[src/rtl/pcie_shift_pkg.sv]
// Shared types and helpers for the PCIe shifter path (delay stage and realigner).
package pcie_shift_pkg;

    typedef enum logic [1:0] {
        IDLE  = 2'd0,
        HOLD  = 2'd1,
        FLUSH = 2'd2
    } realign_state_t;

    // Width of a byte-count field able to hold 0..bytes.
    function automatic int byte_count_w(input int bytes);
        return $clog2(bytes) + 1;
    endfunction

endpackage

[src/rtl/byte_lane_merge.sv]
// Combinational byte-lane merge: lane k takes hold byte (k+shift) while that
// lies inside the held word, otherwise the current word byte (k+shift-BYTES).
// Lanes at or above nbytes are forced to zero.
module byte_lane_merge
    import pcie_shift_pkg::*;
#(
    parameter  int BYTES = 4,
    localparam int SW    = $clog2(BYTES),
    localparam int CW    = byte_count_w(BYTES),
    localparam int W     = BYTES * 8
) (
    input  logic [W-1:0]  hold_word,
    input  logic [W-1:0]  cur_word,
    input  logic [SW-1:0] shift,
    input  logic [CW-1:0] nbytes,
    output logic [W-1:0]  word
);

    // The highest source lane is 2*BYTES-2, so the top byte of cur_word is
    // never selected and is left out of the concatenated pair.
    logic [2*W-9:0] pair;
    logic           unused_cur_top;

    assign pair           = {cur_word[W-9:0], hold_word};
    assign unused_cur_top = ^cur_word[W-1 -: 8];

    for (genvar gi = 0; gi < BYTES; gi++) begin : g_lane
        localparam logic [CW-1:0] LANE = CW'(gi);
        logic [SW:0]   src;
        logic [SW+3:0] base;

        assign src  = (SW + 1)'(gi) + {1'b0, shift};
        assign base = {src, 3'b000};
        assign word[gi*8 +: 8] = (LANE < nbytes) ? pair[base +: 8] : 8'h00;
    end

endmodule

[src/rtl/byte_realigner.sv]
// Streaming byte-lane realigner: drops a per-packet leading byte offset and
// repacks the remaining bytes into full words, adding a flush beat only when
// the packet tail spills past the last input word.
module byte_realigner
    import pcie_shift_pkg::*;
#(
    parameter  int BYTES = 4,
    localparam int SW    = $clog2(BYTES),
    localparam int CW    = byte_count_w(BYTES),
    localparam int W     = BYTES * 8
) (
    input  logic          clk,
    input  logic          rst,
    input  logic          in_valid,
    output logic          in_ready,
    input  logic [W-1:0]  in_data,
    input  logic          in_sop,
    input  logic          in_eop,
    input  logic [CW-1:0] in_bytes,
    input  logic [SW-1:0] shift,
    output logic          out_valid,
    input  logic          out_ready,
    output logic [W-1:0]  out_data,
    output logic          out_sop,
    output logic          out_eop,
    output logic [CW-1:0] out_bytes,
    output logic          err
);

    localparam logic [CW-1:0] FULL = CW'(BYTES);

    realign_state_t state_reg, state_next;
    logic [W-1:0]   hold_reg, hold_next;
    logic [SW-1:0]  s_reg, s_next;
    logic [CW-1:0]  e_reg, e_next;
    logic           first_reg, first_next;
    logic           out_valid_reg, out_valid_next;
    logic [W-1:0]   out_data_reg, out_data_next;
    logic           out_sop_reg, out_sop_next;
    logic           out_eop_reg, out_eop_next;
    logic [CW-1:0]  out_bytes_reg, out_bytes_next;
    logic           err_reg, err_next;

    logic           out_free;
    logic           accept;
    logic           emit;
    logic           emit_eop;
    logic           do_sop;
    logic [CW-1:0]  e_in;
    logic [CW-1:0]  merge_cnt;
    logic [W-1:0]   merge_word;

    // Out-of-range byte counts mean a full word.
    assign e_in     = (in_bytes == '0 || in_bytes > FULL) ? FULL : in_bytes;
    assign out_free = !out_valid_reg || out_ready;
    assign in_ready = (state_reg != FLUSH) && out_free;
    assign accept   = in_valid && in_ready;

    // Lane count of the beat that would be emitted this cycle; kept apart
    // from the FSM so the merge path has no block-level feedback.
    assign merge_cnt = (state_reg == FLUSH) ? (e_reg - {1'b0, s_reg}) :
                       (in_eop && e_in <= {1'b0, s_reg}) ? (FULL - {1'b0, s_reg} + e_in) :
                       FULL;

    byte_lane_merge #(.BYTES(BYTES)) u_merge (
        .hold_word (hold_reg),
        .cur_word  (in_data),
        .shift     (s_reg),
        .nbytes    (merge_cnt),
        .word      (merge_word)
    );

    // Next-state, datapath and output-register load decisions.
    always_comb begin
        state_next     = state_reg;
        hold_next      = hold_reg;
        s_next         = s_reg;
        e_next         = e_reg;
        first_next     = first_reg;
        out_valid_next = out_valid_reg && !out_ready;
        out_data_next  = out_data_reg;
        out_sop_next   = out_sop_reg;
        out_eop_next   = out_eop_reg;
        out_bytes_next = out_bytes_reg;
        err_next       = 1'b0;
        emit           = 1'b0;
        emit_eop       = 1'b0;
        do_sop         = 1'b0;

        case (state_reg)
            IDLE: begin
                if (accept) begin
                    if (in_sop) do_sop   = 1'b1;
                    else        err_next = 1'b1;
                end
            end
            HOLD: begin
                if (accept) begin
                    if (in_sop) begin
                        // Abandon the open packet and restart on this beat.
                        err_next = 1'b1;
                        do_sop   = 1'b1;
                    end else if (!in_eop) begin
                        emit      = 1'b1;
                        hold_next = in_data;
                    end else if (e_in <= {1'b0, s_reg}) begin
                        emit       = 1'b1;
                        emit_eop   = 1'b1;
                        state_next = IDLE;
                    end else begin
                        emit       = 1'b1;
                        hold_next  = in_data;
                        e_next     = e_in;
                        state_next = FLUSH;
                    end
                end
            end
            FLUSH: begin
                if (out_free) begin
                    emit       = 1'b1;
                    emit_eop   = 1'b1;
                    state_next = IDLE;
                end
            end
            default: state_next = IDLE;
        endcase

        if (do_sop) begin
            hold_next  = in_data;
            s_next     = shift;
            e_next     = e_in;
            first_next = 1'b1;
            if (!in_eop) begin
                state_next = HOLD;
            end else if (e_in > {1'b0, shift}) begin
                state_next = FLUSH;
            end else begin
                // Single beat shorter than the offset: nothing to emit.
                err_next   = 1'b1;
                first_next = 1'b0;
                state_next = IDLE;
            end
        end

        if (emit) begin
            out_valid_next = 1'b1;
            out_data_next  = merge_word;
            out_sop_next   = first_reg;
            out_eop_next   = emit_eop;
            out_bytes_next = merge_cnt;
            first_next     = 1'b0;
        end
    end

    // State and output registers; reset discards any packet in flight.
    always_ff @(posedge clk) begin
        if (rst) begin
            state_reg     <= IDLE;
            hold_reg      <= '0;
            s_reg         <= '0;
            e_reg         <= '0;
            first_reg     <= 1'b0;
            out_valid_reg <= 1'b0;
            out_data_reg  <= '0;
            out_sop_reg   <= 1'b0;
            out_eop_reg   <= 1'b0;
            out_bytes_reg <= '0;
            err_reg       <= 1'b0;
        end else begin
            state_reg     <= state_next;
            hold_reg      <= hold_next;
            s_reg         <= s_next;
            e_reg         <= e_next;
            first_reg     <= first_next;
            out_valid_reg <= out_valid_next;
            out_data_reg  <= out_data_next;
            out_sop_reg   <= out_sop_next;
            out_eop_reg   <= out_eop_next;
            out_bytes_reg <= out_bytes_next;
            err_reg       <= err_next;
        end
    end

    assign out_valid = out_valid_reg;
    assign out_data  = out_data_reg;
    assign out_sop   = out_sop_reg;
    assign out_eop   = out_eop_reg;
    assign out_bytes = out_bytes_reg;
    assign err       = err_reg;

endmodule

[config.mk]
export PLATFORM = asap7
export DESIGN_NAME = byte_realigner
export DESIGN_NICKNAME = d
export VERILOG_FILES = /design/src/rtl/pcie_shift_pkg.sv /design/src/rtl/byte_lane_merge.sv /design/src/rtl/byte_realigner.sv
export SDC_FILE = /design/constraint.sdc
export NUM_CORES = 1
export LEC_CHECK = 0
export ABC_AREA = 1
export BUFFER_PORTS_ARGS = -buffer_cell BUFx2_ASAP7_75t_R
export CAP_MARGIN = 25
export CELL_PAD_IN_SITES_DETAIL_PLACEMENT = 1
export CELL_PAD_IN_SITES_GLOBAL_PLACEMENT = 1
export CORE_AREA = 1 1 13.7 13.9
export CORNER = TC
export CTS_BUF_LIST = BUFx16f_ASAP7_75t_R
export CTS_CLUSTER_DIAMETER = 10
export DETAILED_ROUTE_END_ITERATION = 16
export DIE_AREA = 0 0 14.7 14.9
export PLACE_DENSITY_LB_ADDON = 0.1
export SLEW_MARGIN = 40
export SYNTH_ARGS = -nofsm -noshare
export SYNTH_HDL_FRONTEND = slang
export SYNTH_SLANG_ARGS = --single-unit
[constraint.sdc]
# times in ps, capacitances in fF
create_clock -name clk -period 530 [get_ports clk]
set_clock_uncertainty 20 [all_clocks]
set_input_delay 106 -clock clk [delete_from_list [all_inputs] [get_ports clk]]
set_output_delay 106 -clock clk [all_outputs]
set_load 2 [all_outputs]
==> results.md, run 1 <==
* Core area at 160 sq um
* FFs w/ async S/R, synth at 0%
* Total chip power at 0.513 mW
* Via/cell ratio at 6.37
* Highest Clock Rate at 2210 MHz
* Synth warn at 1
* CTS Hold Bufs at 0
* Area grow syn2layout at 12.9%
* CP peak stage delay at 120 ps
* Register area share after synthesis at 32.7%
* Ant. Diodes at 0
* WP data arrival at 461 ps
* CP startpoint kind: flip-flop
* Max H-tree Level at 3
* M3 usage at 16.2%
* Syn Std Cell Area at 70.3 sq um
* M2 GRT Util at 20.7%
* Outcome: complete, no violations
* CTS max path bufs at 2
* Starting Density at 43.9%
* CTS buffer count at 9
* Count of different cell masters after synthesis at 32
* PostCTS Resize Cnt at 0
* Dpl ws at 87.6 ps
* Most frequent cells in the layout: 117 x INVx1, 82 x BUFx2, 78 x DFFHQNx1, 74 x OAI21x1, 64 x AO21x1
* Detail Route Antenna Nets at 0
* Fin. max-slew vios at 0
* CP cell instances: INVx1, NAND2x1, NAND2x2, NAND3x2, NAND2x2, NAND2x2, BUFx6f, OAI21x1, AOI21x1
* # IOs at 83
* Main flop type after synthesis: DFFHQNx1
* First-pass GRT wire length at 2400 um
* Total track usage at 8.66%
* Die W at 14.7 um
* Number of global-route vias before repair at 4,771
* Die Area at 219 sq um
* Hpwl dp at 1130 um
* Post-Syn Nets at 642
* Crit path max fanout at 64
* Final setup TNS at 0 ps
* Tmin final at 453 ps
* Worst slew margin at 44.9%
* Clk slew on worst S/H paths at 12 ps
* DRT iter0 DRCs at 62
* Congestion Overflow GR at 0
* CTS tree: done
* Buffers on Ports at 82
* Root Buffer: BUFx16f
* Share of layout cells above drive strength 1 at 25.1%
* Clock tree sinks at 79
* Synth Instances at 598
* Fillers at 1,179
* DR WL/cell at 1.95 um
* Postcts setup bufs at 0
* Largest net degree at the start of global routing at 65
* GP Congestion at 0.512
* Cell mode on critical path: NAND2x2
* Setup violators final at 0
* Max VDD drop at 2.37 mV
* Register bit count reported by yosys at 79
* Max-cap violations at 0
* Worst Hold Class: flip-flop to flip-flop
* LEAKAGE at 68.6 nW
* Drt total wl at 1490 um
* Tcrit/Tclk final at 85.4%
* Drt pass-1 iters at 3
* Worst Path Class, Setup: flip-flop to flip-flop
* Setup crit end kind: flip-flop
* Most common cell after layout, fill and taps aside: INVx1
* M4 Resource Use GR at 2.28%
* Final Hold Fails at 0
* Via count at 4,859
* Clock Latency Late Sink at 48 ps
* Slowest cell on crit path: DFFHQNx1
* Post-Syn Area per Cell at 0.118 sq um
* RSZ-0062 raised after global routing: no
* # rows at 47
* Die H at 14.9 um
* Worst Max-Slew Pin Slew at 176 ps
* PD cells at 6460 nW/um^2
* Final WS setup at 77.3 ps
* Final #Nets at 709
* DRC at 0
* Global route hottest layer: M2
* Critical Path RT at 538 ps
==> metal layers <==
layer / up-vias / share of wire [%] / routed length, um
M1: 2042 / - / -
M2: 2617 / 44 / 651
M3: 150 / 47 / 696
M4: 50 / 5.7 / 85
M5: 0 / 3.5 / 52
M6: 0 / 0 / 0
M7: - / 0 / 0
==> kinds of logic after synthesis <==
logic type                 Yosys count  synth area share [%]
adders and majority gates            1                 0.290
and+or+nand+nor                    127                  17.5
DFF                                 79                  32.7
buffers and inverters              157                  13.1
AOI/OAI and AO/OA                  234                  36.4
==> final timing paths <==
check,start,end,slack (ps),cells past startpoint
max,s_reg[1],hold_reg[11],77,9
max reg2reg,s_reg[1],hold_reg[11],77,9
min,out_bytes[1],out_bytes[1],32,1
min reg2reg,out_bytes[1],out_bytes[1],32,1
==> power breakdown <==
part           internal [mW]  total (mW)  switching [mW]
Clock                  0.119       0.194          0.0743
Combinational         0.0487       0.117          0.0680
Sequential             0.194       0.202         0.00856
Total                  0.362       0.513           0.151
==> metrics by stage <==
step / utilization [%] / hold slack (ps) / std cells / area, sq um
2_1_floorplan: - / 29.8 / 598 / 70.3
5_1_grt: 49.5 / 33.2 / 763 / 79.4
3_3_place_gp: 47.5 / 31.7 / 748 / 76.2
3_5_place_dp: 47.5 / 31.9 / 748 / 76.2
4_1_cts: 49.5 / 31.9 / 763 / 79.4
6_report: 49.5 / 31.8 / 763 / 79.4
==> cell usage after synthesis, types with 9 or more instances <==
cell type,n,area [sq um]
NAND2x1,47,4.11
AND2x2,14,1.22
OAI22x1,13,1.90
OAI21x1,74,8.63
BUFx2,19,1.39
AOI21x1,45,5.25
AO22x1,9,1.18
AO21x1,64,5.60
OA21x2,27,2.76
NOR2x1,41,3.59
NAND2x2,9,1.31
DFFHQNx1,79,23.0
INVx1,117,5.12
==> cell type report <==
cell class              count  area [sq um]  area share, %
clock buffers               9          2.89           3.64
clock inverters             6         0.365          0.459
inverters                 124          5.60           7.05
multi-input cells         362          38.1           48.0
flip-flops and latches     79          23.1           29.0
well taps                  94          2.74           3.45
repair buffers             89          6.65           8.37
==> worst max-delay path, delay by kind of cell (launching register included) <==
| kind | cells | cell delay (ps) |
|---|---|---|
| buffers and inverters | 2 | 104 |
| AND/OR/NAND/NOR | 5 | 104 |
| flip-flops | 1 | 120 |
| AO/OA/AOI/OAI | 2 | 45 |
Note: power is estimated with default switching activity, not from simulation.
==> run 2, diff against run 1 <==
--- a/config.mk
+++ b/config.mk
@@ -10,12 +10,12 @@
 export CAP_MARGIN = 25
 export CELL_PAD_IN_SITES_DETAIL_PLACEMENT = 1
 export CELL_PAD_IN_SITES_GLOBAL_PLACEMENT = 1
-export CORE_AREA = 1 1 13.7 13.9
+export CORE_AREA = 1 1 11.7 16.1
 export CORNER = TC
 export CTS_BUF_LIST = BUFx16f_ASAP7_75t_R
-export CTS_CLUSTER_DIAMETER = 10
+export CTS_CLUSTER_DIAMETER = 8
 export DETAILED_ROUTE_END_ITERATION = 16
-export DIE_AREA = 0 0 14.7 14.9
+export DIE_AREA = 0 0 12.7 17.1
 export PLACE_DENSITY_LB_ADDON = 0.1
 export SLEW_MARGIN = 40
 export SYNTH_ARGS = -nofsm -noshare
==> results.md, run 2 (synthesis gave the netlist of run 1 again) <==
* LEAKAGE at 69.8 nW (was 68.6 nW)
* Via/cell ratio at 6.25 (was 6.37)
* Inst Count DP at 766 (was 748)
* Crit path from: s_reg[1] (unchanged)
* Highest Clock Rate at 2530 MHz (was 2210 MHz)
* Crit path max fanout at 12 (was 64)
* Setup violators final at 0 (unchanged)
* Fin. max-slew vios at 0 (unchanged)
* Congestion Overflow GR at 0 (unchanged)
* Drt total wl at 1500 um (was 1490 um)
* Via count at 4,885 (was 4,859)
* CP peak stage delay at 73 ps (was 120 ps)
* Reg area at 23.1 sq um (unchanged)
* CTS buffer count at 9 (unchanged)
* CTS tree: done (unchanged)
* DR WL/cell at 1.92 um (was 1.95 um)
* M4 WL post-DR at 66 um (was 85 um)
* PD cells at 6670 nW/um^2 (was 6460 nW/um^2)
* Postcts setup bufs at 0 (unchanged)
* Total track usage at 8.58% (was 8.66%)
* Most common cell after layout, fill and taps aside: INVx1 (unchanged)
* Core area at 158 sq um (was 160 sq um)
* Wl on M2 at 598 um (was 651 um)
* # IOs at 83 (unchanged)
* WP data arrival at 405 ps (was 461 ps)
* Drt pass-1 iters at 3 (unchanged)
* M3 wire len at 783 um (was 696 um)
* Worst path depth at 8 (was 9)
* Total chip power at 0.537 mW (was 0.513 mW)
* Largest net degree at the start of global routing at 61 (was 65)
* Worst Max-Slew Pin Slew at 179 ps (was 176 ps)
* Worst hold slack at 33.4 ps (was 31.8 ps)
* Area of the multi-input gates at 38.1 sq um (unchanged)
* DRT iter0 DRCs at 50 (was 62)
* Clk slew on worst S/H paths at 11 ps (was 12 ps)
* Tcrit/Tclk final at 74.7% (was 85.4%)
* Root Buffer: BUFx16f (unchanged)
* GP Congestion at 0.547 (was 0.512)
* Outcome: complete, no violations (unchanged)
* Tmin final at 396 ps (was 453 ps)
* Die H at 17.1 um (was 14.9 um)
* Area grow syn2layout at 14.5% (was 12.9%)
* # rows at 55 (was 47)
* Ant. Diodes at 0 (unchanged)
* CP startpoint kind: flip-flop (unchanged)
* Final Hold Fails at 0 (unchanged)
* Worst Hold Class: flip-flop to flip-flop (unchanged)
* Hpwl dp at 1190 um (was 1130 um)
* Die Area at 217 sq um (was 219 sq um)
* CTS Hold Bufs at 0 (unchanged)
* Max VDD drop at 2.48 mV (was 2.37 mV)
* Non-filler cells, final at 781 (was 763)
* FF-to-FF Start: s_reg[1] (unchanged)
* Hold_sp: out_sop (was out_bytes[1])
* Max-cap violations at 0 (unchanged)
* PostCTS Resize Cnt at 0 (unchanged)
* Share of layout cells above drive strength 1 at 25.5% (was 25.1%)
* Worst Path Class, Setup: flip-flop to flip-flop (unchanged)
* Die W at 12.7 um (was 14.7 um)
* Slowest cell on crit path: DFFHQNx1 (unchanged)
* Setup crit end kind: flip-flop (unchanged)
* Hold Path Depth at 1 (unchanged)
* Clock tree sinks at 79 (unchanged)
* Buf/Inv on CP at 1 (was 2)
* CP cell instances: INVx1, NAND2x1, NAND2x2, NAND3x2, OAI21x1, NAND2x2, OAI21x1, OAI21x1 (was INVx1, NAND2x1, NAND2x2, NAND3x2, NAND2x2, NAND2x2, BUFx6f, OAI21x1, AOI21x1)
* RSZ-0062 raised after global routing: no (unchanged)
* Buffers on Ports at 82 (unchanged)
* Most frequent cells in the layout: 116 x INVx1, 82 x BUFx2, 78 x DFFHQNx1, 74 x OAI21x1, 64 x AO21x1 (was 117 x INVx1, 82 x BUFx2, 78 x DFFHQNx1, 74 x OAI21x1, 64 x AO21x1)
* Starting Density at 44.5% (was 43.9%)
* Final #Nets at 711 (was 709)
* DRC at 0 (unchanged)
* Clock Latency Late Sink at 50 ps (was 48 ps)
* First-pass GRT wire length at 2430 um (was 2400 um)
* Reg2Reg Depth at 8 (was 9)
* Detail Route Antenna Nets at 0 (unchanged)
* CTS max path bufs at 2 (unchanged)
* CP top delay family: simple AND/OR/NAND/NOR gates (was flip-flops)
* Number of global-route vias before repair at 5,048 (was 4,771)
* Final setup TNS at 0 ps (unchanged)
* Critical Path RT at 539 ps (was 538 ps)
* Fillers at 1,174 (was 1,179)
* Cell mode on critical path: OAI21x1 (was NAND2x2)
* Max H-tree Level at 3 (unchanged)
* Worst slew margin at 44.1% (was 44.9%)
[run 2: path summary, 6_finish.rpt]
kind / end / slack [ps]
max reg2reg: out_data[22] / 134
max: out_data[22] / 134
min reg2reg: out_sop / 33
min: out_sop / 33
[run 2: routing by layer]
metal | part of all wire [%] | track usage [%]
M2 | 40 | 18.1
M3 | 52 | 18.6
M4 | 4.4 | 2.22
M5 | 3.1 | 2.45
M6 | 0 | 0
M7 | 0 | 0
[run 2: area by class of cell]
cell class                 count  area share, %
tap                          110           3.98
sequential                    79           28.6
timing repair buffer          91           8.54
clock inverter                 5          0.615
inverter                     124           6.95
clock buffer                  10           3.98
multi-input combinational    362           47.3
[run 2: per-stage QoR]
step | instance area [sq um] | util (%) | worst slack, ps
4_1_cts | 80.6 | 51.0 | 132
3_5_place_dp | 76.9 | 48.7 | 97.7
3_3_place_gp | 76.9 | 48.7 | 103
5_1_grt | 80.6 | 51.0 | 116
2_1_floorplan | 70.3 | - | 140
6_report | 80.6 | 51.0 | 134
[run 2: where the power goes]
group,internal (mW),switching [mW]
Clock,0.135,0.0825
Combinational,0.0491,0.0695
Sequential,0.194,0.00765
Total,0.377,0.160
[run 2: worst register-to-register path: cells and delay by family (launching register included)]
kind,cells,stage delay (ps)
simple gates,4,115
flops,1,73
buf+inv,1,55
compound gates,3,114
==> run 3, diff against run 2 <==
--- a/config.mk
+++ b/config.mk
@@ -5,17 +5,17 @@
 export SDC_FILE = /design/constraint.sdc
 export NUM_CORES = 1
 export LEC_CHECK = 0
-export ABC_AREA = 1
+export ABC_AREA = 0
 export BUFFER_PORTS_ARGS = -buffer_cell BUFx2_ASAP7_75t_R
 export CAP_MARGIN = 25
 export CELL_PAD_IN_SITES_DETAIL_PLACEMENT = 1
 export CELL_PAD_IN_SITES_GLOBAL_PLACEMENT = 1
-export CORE_AREA = 1 1 11.7 16.1
+export CORE_AREA = 1 1 11.2 15.4
 export CORNER = TC
 export CTS_BUF_LIST = BUFx16f_ASAP7_75t_R
 export CTS_CLUSTER_DIAMETER = 8
 export DETAILED_ROUTE_END_ITERATION = 16
-export DIE_AREA = 0 0 12.7 17.1
+export DIE_AREA = 0 0 12.2 16.4
 export PLACE_DENSITY_LB_ADDON = 0.1
 export SLEW_MARGIN = 40
 export SYNTH_ARGS = -nofsm -noshare
==> constraint.sdc (replaced) <==
# times in ps, capacitances in fF
create_clock -name clk -period 380 [get_ports clk]
set_clock_uncertainty 20 [all_clocks]
set_input_delay 76 -clock clk [delete_from_list [all_inputs] [get_ports clk]]
set_output_delay 76 -clock clk [all_outputs]
set_load 2 [all_outputs]
==> results.md, run 3 <==
* Tmin final at 348 ps (was 396 ps)
* Worst Hold Class: flip-flop to flip-flop (unchanged)
* Top cell types by occurrence after synthesis: 88 x AO21x1, 87 x INVx1, 79 x DFFHQNx1, 62 x OA211x2 (was 117 x INVx1, 79 x DFFHQNx1, 74 x OAI21x1, 64 x AO21x1, 47 x NAND2x1)
* Via/cell ratio at 7.09 (was 6.25)
* Worst Path Class, Setup: flip-flop to flip-flop (unchanged)
* Die H at 16.4 um (was 17.1 um)
* Most common cell after layout, fill and taps aside: AO21x1 (was INVx1)
* Die Area at 200 sq um (was 217 sq um)
* Fillers at 1,029 (was 1,174)
* Die W at 12.2 um (was 12.7 um)
* DRC at 0 (unchanged)
* Count of different cell masters after synthesis at 34 (was 32)
* Post-Syn Nets at 563 (was 642)
* CTS Hold Bufs at 0 (unchanged)
* Setup violators final at 0 (unchanged)
* Clock Latency Late Sink at 48 ps (was 50 ps)
* Register bit count reported by yosys at 79 (unchanged)
* Final Hold Fails at 0 (unchanged)
* Crit path max fanout at 52 (was 12)
* Cell Int Power at 0.501 mW (was 0.377 mW)
* LEAKAGE at 67.2 nW (was 69.8 nW)
* Most frequent cell after synthesis: AO21x1 (was INVx1)
* FFs w/ async S/R, synth at 0% (unchanged)
* Buffers on Ports at 82 (unchanged)
* Postcts setup bufs at 0 (unchanged)
* Drt pass-1 iters at 5 (was 3)
* CP peak stage delay at 61 ps (was 73 ps)
* Final #Nets at 630 (was 711)
* PostCTS Resize Cnt at 0 (unchanged)
* WP data arrival at 361 ps (was 405 ps)
* Largest net degree at the start of global routing at 72 (was 61)
* Max VDD drop at 3.38 mV (was 2.48 mV)
* Root Buffer: BUFx16f (unchanged)
* CP top delay family: compound AO/OA/AOI/OAI gates (was simple AND/OR/NAND/NOR gates)
* Max-cap violations at 0 (unchanged)
* Hold Path Depth at 1 (unchanged)
* # rows at 53 (was 55)
* First-pass GRT wire length at 2470 um (was 2430 um)
* Clk slew on worst S/H paths at 11 ps (about the same)
* Highest Clock Rate at 2880 MHz (was 2530 MHz)
* Reg2Reg Depth at 6 (was 8)
* Hpwl dp at 1210 um (was 1190 um)
* Syn Std Cell Area at 61.8 sq um (was 70.3 sq um)
* Worst Max-Slew Pin Slew at 143 ps (was 179 ps)
* RSZ-0062 raised after global routing: no (unchanged)
* GP Congestion at 0.543 (was 0.547)
* # IOs at 83 (unchanged)
* Worst hold slack at 34.3 ps (was 33.4 ps)
* Top cells by area, synth: DFFHQNx1 37%, AO21x1 12%, OA211x2 12% (was DFFHQNx1 33%, OAI21x1 12%, AO21x1 8.0%)
* Main flop type after synthesis: DFFHQNx1 (unchanged)
* Most frequent cells in the layout: 88 x AO21x1, 87 x INVx1, 82 x BUFx2, 77 x DFFHQNx1, 62 x OA211x2 (was 116 x INVx1, 82 x BUFx2, 78 x DFFHQNx1, 74 x OAI21x1, 64 x AO21x1)
* Share of layout cells above drive strength 1 at 38.4% (was 25.5%)
* Ant. Diodes at 0 (unchanged)
* Max H-tree Level at 3 (unchanged)
* Critical Path RT at 393 ps (was 539 ps)
* CTS tree: done (unchanged)
* DRT iter0 DRCs at 115 (was 50)
* Register area share after synthesis at 37.2% (was 32.7%)
* Setup crit end kind: flip-flop (unchanged)
* Area leader, netlist: DFFHQNx1 (unchanged)
* Drt total wl at 1610 um (was 1500 um)
* Slowest cell on crit path: DFFHQNx2 (was DFFHQNx1)
* Number of global-route vias before repair at 4,856 (was 5,048)
* PD cells at 9450 nW/um^2 (was 6670 nW/um^2)
* Clock tree sinks at 79 (unchanged)
* Worst slew margin at 55.3% (was 44.1%)
* Detail Route Antenna Nets at 0 (unchanged)
* Post-synth top area share at 37.2% (was 32.7%)
* Util after Layout at 50.0% (was 51.0%)
* CP startpoint kind: flip-flop (unchanged)
* DR WL/cell at 2.31 um (was 1.92 um)
* Fin. max-slew vios at 0 (unchanged)
* Starting Density at 42.6% (was 44.5%)
* Comb power frac at 19.4% (was 22.1%)
* Core area at 145 sq um (was 158 sq um)
* Final setup TNS at 0 ps (unchanged)
* Net Switching at 0.185 mW (was 0.160 mW)
* Clk pwr share at 40.2% (was 40.5%)
* Congestion Overflow GR at 0 (unchanged)
* CTS max path bufs at 2 (unchanged)
* CTS buffer count at 9 (unchanged)
* CP cell instances: BUFx6f, AO221x1, OAI21x1, BUFx3, AO21x1, OA211x2 (was INVx1, NAND2x1, NAND2x2, NAND3x2, OAI21x1, NAND2x2, OAI21x1, OAI21x1)
* Tcrit/Tclk final at 91.5% (was 74.7%)
* Via count at 4,940 (was 4,885)
* Total track usage at 9.87% (was 8.58%)
* Synth warn at 1 (unchanged)
* Synth Instances at 519 (was 598)
* Post-Syn Area per Cell at 0.119 sq um (was 0.118 sq um)
* Area grow syn2layout at 17.4% (was 14.5%)
* Sequential Power Share at 40.3% (was 37.5%)
* Worst path depth at 6 (was 8)
* Switch share at 26.9% (was 29.7%)
* Buf/Inv on CP at 2 (was 1)
* Outcome: complete, no violations (unchanged)
==> run 3: cell types whose count changed after synthesis, moves of 24 or more <==
cell     previous run  this run
AO21x1             64        88
AOI21x1            45         4
AO32x1              0        24
OAI21x1            74         4
OA211x2             0        62
INVx1             117        87
==> run 3: path summary, 6_finish.rpt <==
check / end / slack, ps / from
min: out_data[21] / 34 / out_data[21]
max: hold_reg[9] / 32 / s_reg[0]
min reg2reg: out_data[21] / 34 / out_data[21]
max reg2reg: hold_reg[9] / 32 / s_reg[0]
==> run 3: cells by family after synthesis <==
group | count (synthesis) | share of synthesized area, %
adder cells (fa/ha/maj) | 1 | 0.330
XOR/XNOR | 2 | 0.519
AO/OA/AOI/OAI | 206 | 35.3
flip-flops | 79 | 37.2
AND/OR/NAND/NOR | 103 | 15.3
buffers and inverters | 128 | 11.3
==> run 3: power by group through the flow <==
stage	logic, mW	registers [mW]	clock network (mW)
6_report	0.133	0.277	0.276
3_3_place_gp	0.132	0.283	0
4_1_cts	0.134	0.277	0.278
3_5_place_dp	0.133	0.283	0
2_1_floorplan	0.106	0.281	0
5_1_grt	0.140	0.277	0.286
==> run 3: per-layer routing <==
metal	track usage [%]	routed length, um	up-vias
M1	-	-	1936
M4	2.37	92	59
M3	23.8	913	198
M5	2.79	58	0
M2	18.2	548	2747
M7	0	0	-
M6	0	0	0
==> run 3: area by class of cell <==
type	count	area, sq um	share of cell area, %
clock buffer	9	2.89	3.98
clock inverter	7	0.481	0.663
inverter	88	3.91	5.38
multi-input combinational	312	31.8	43.9
sequential	79	23.1	31.8
tap	106	3.09	4.26
timing repair buffer	96	7.32	10.1
==> run 3: per-stage QoR <==
stage                     cell area [sq um]  power (mW)  worst slack [ps]  cells
after floorplan                        61.9       0.387              3.45    519
after global routing                   72.6       0.703              25.7    697
after detailed placement               69.2       0.416              41.5    681
after CTS                              72.6       0.689              55.0    697
after global placement                 69.2       0.414              48.6    681
final                                  72.6       0.686              32.3    697
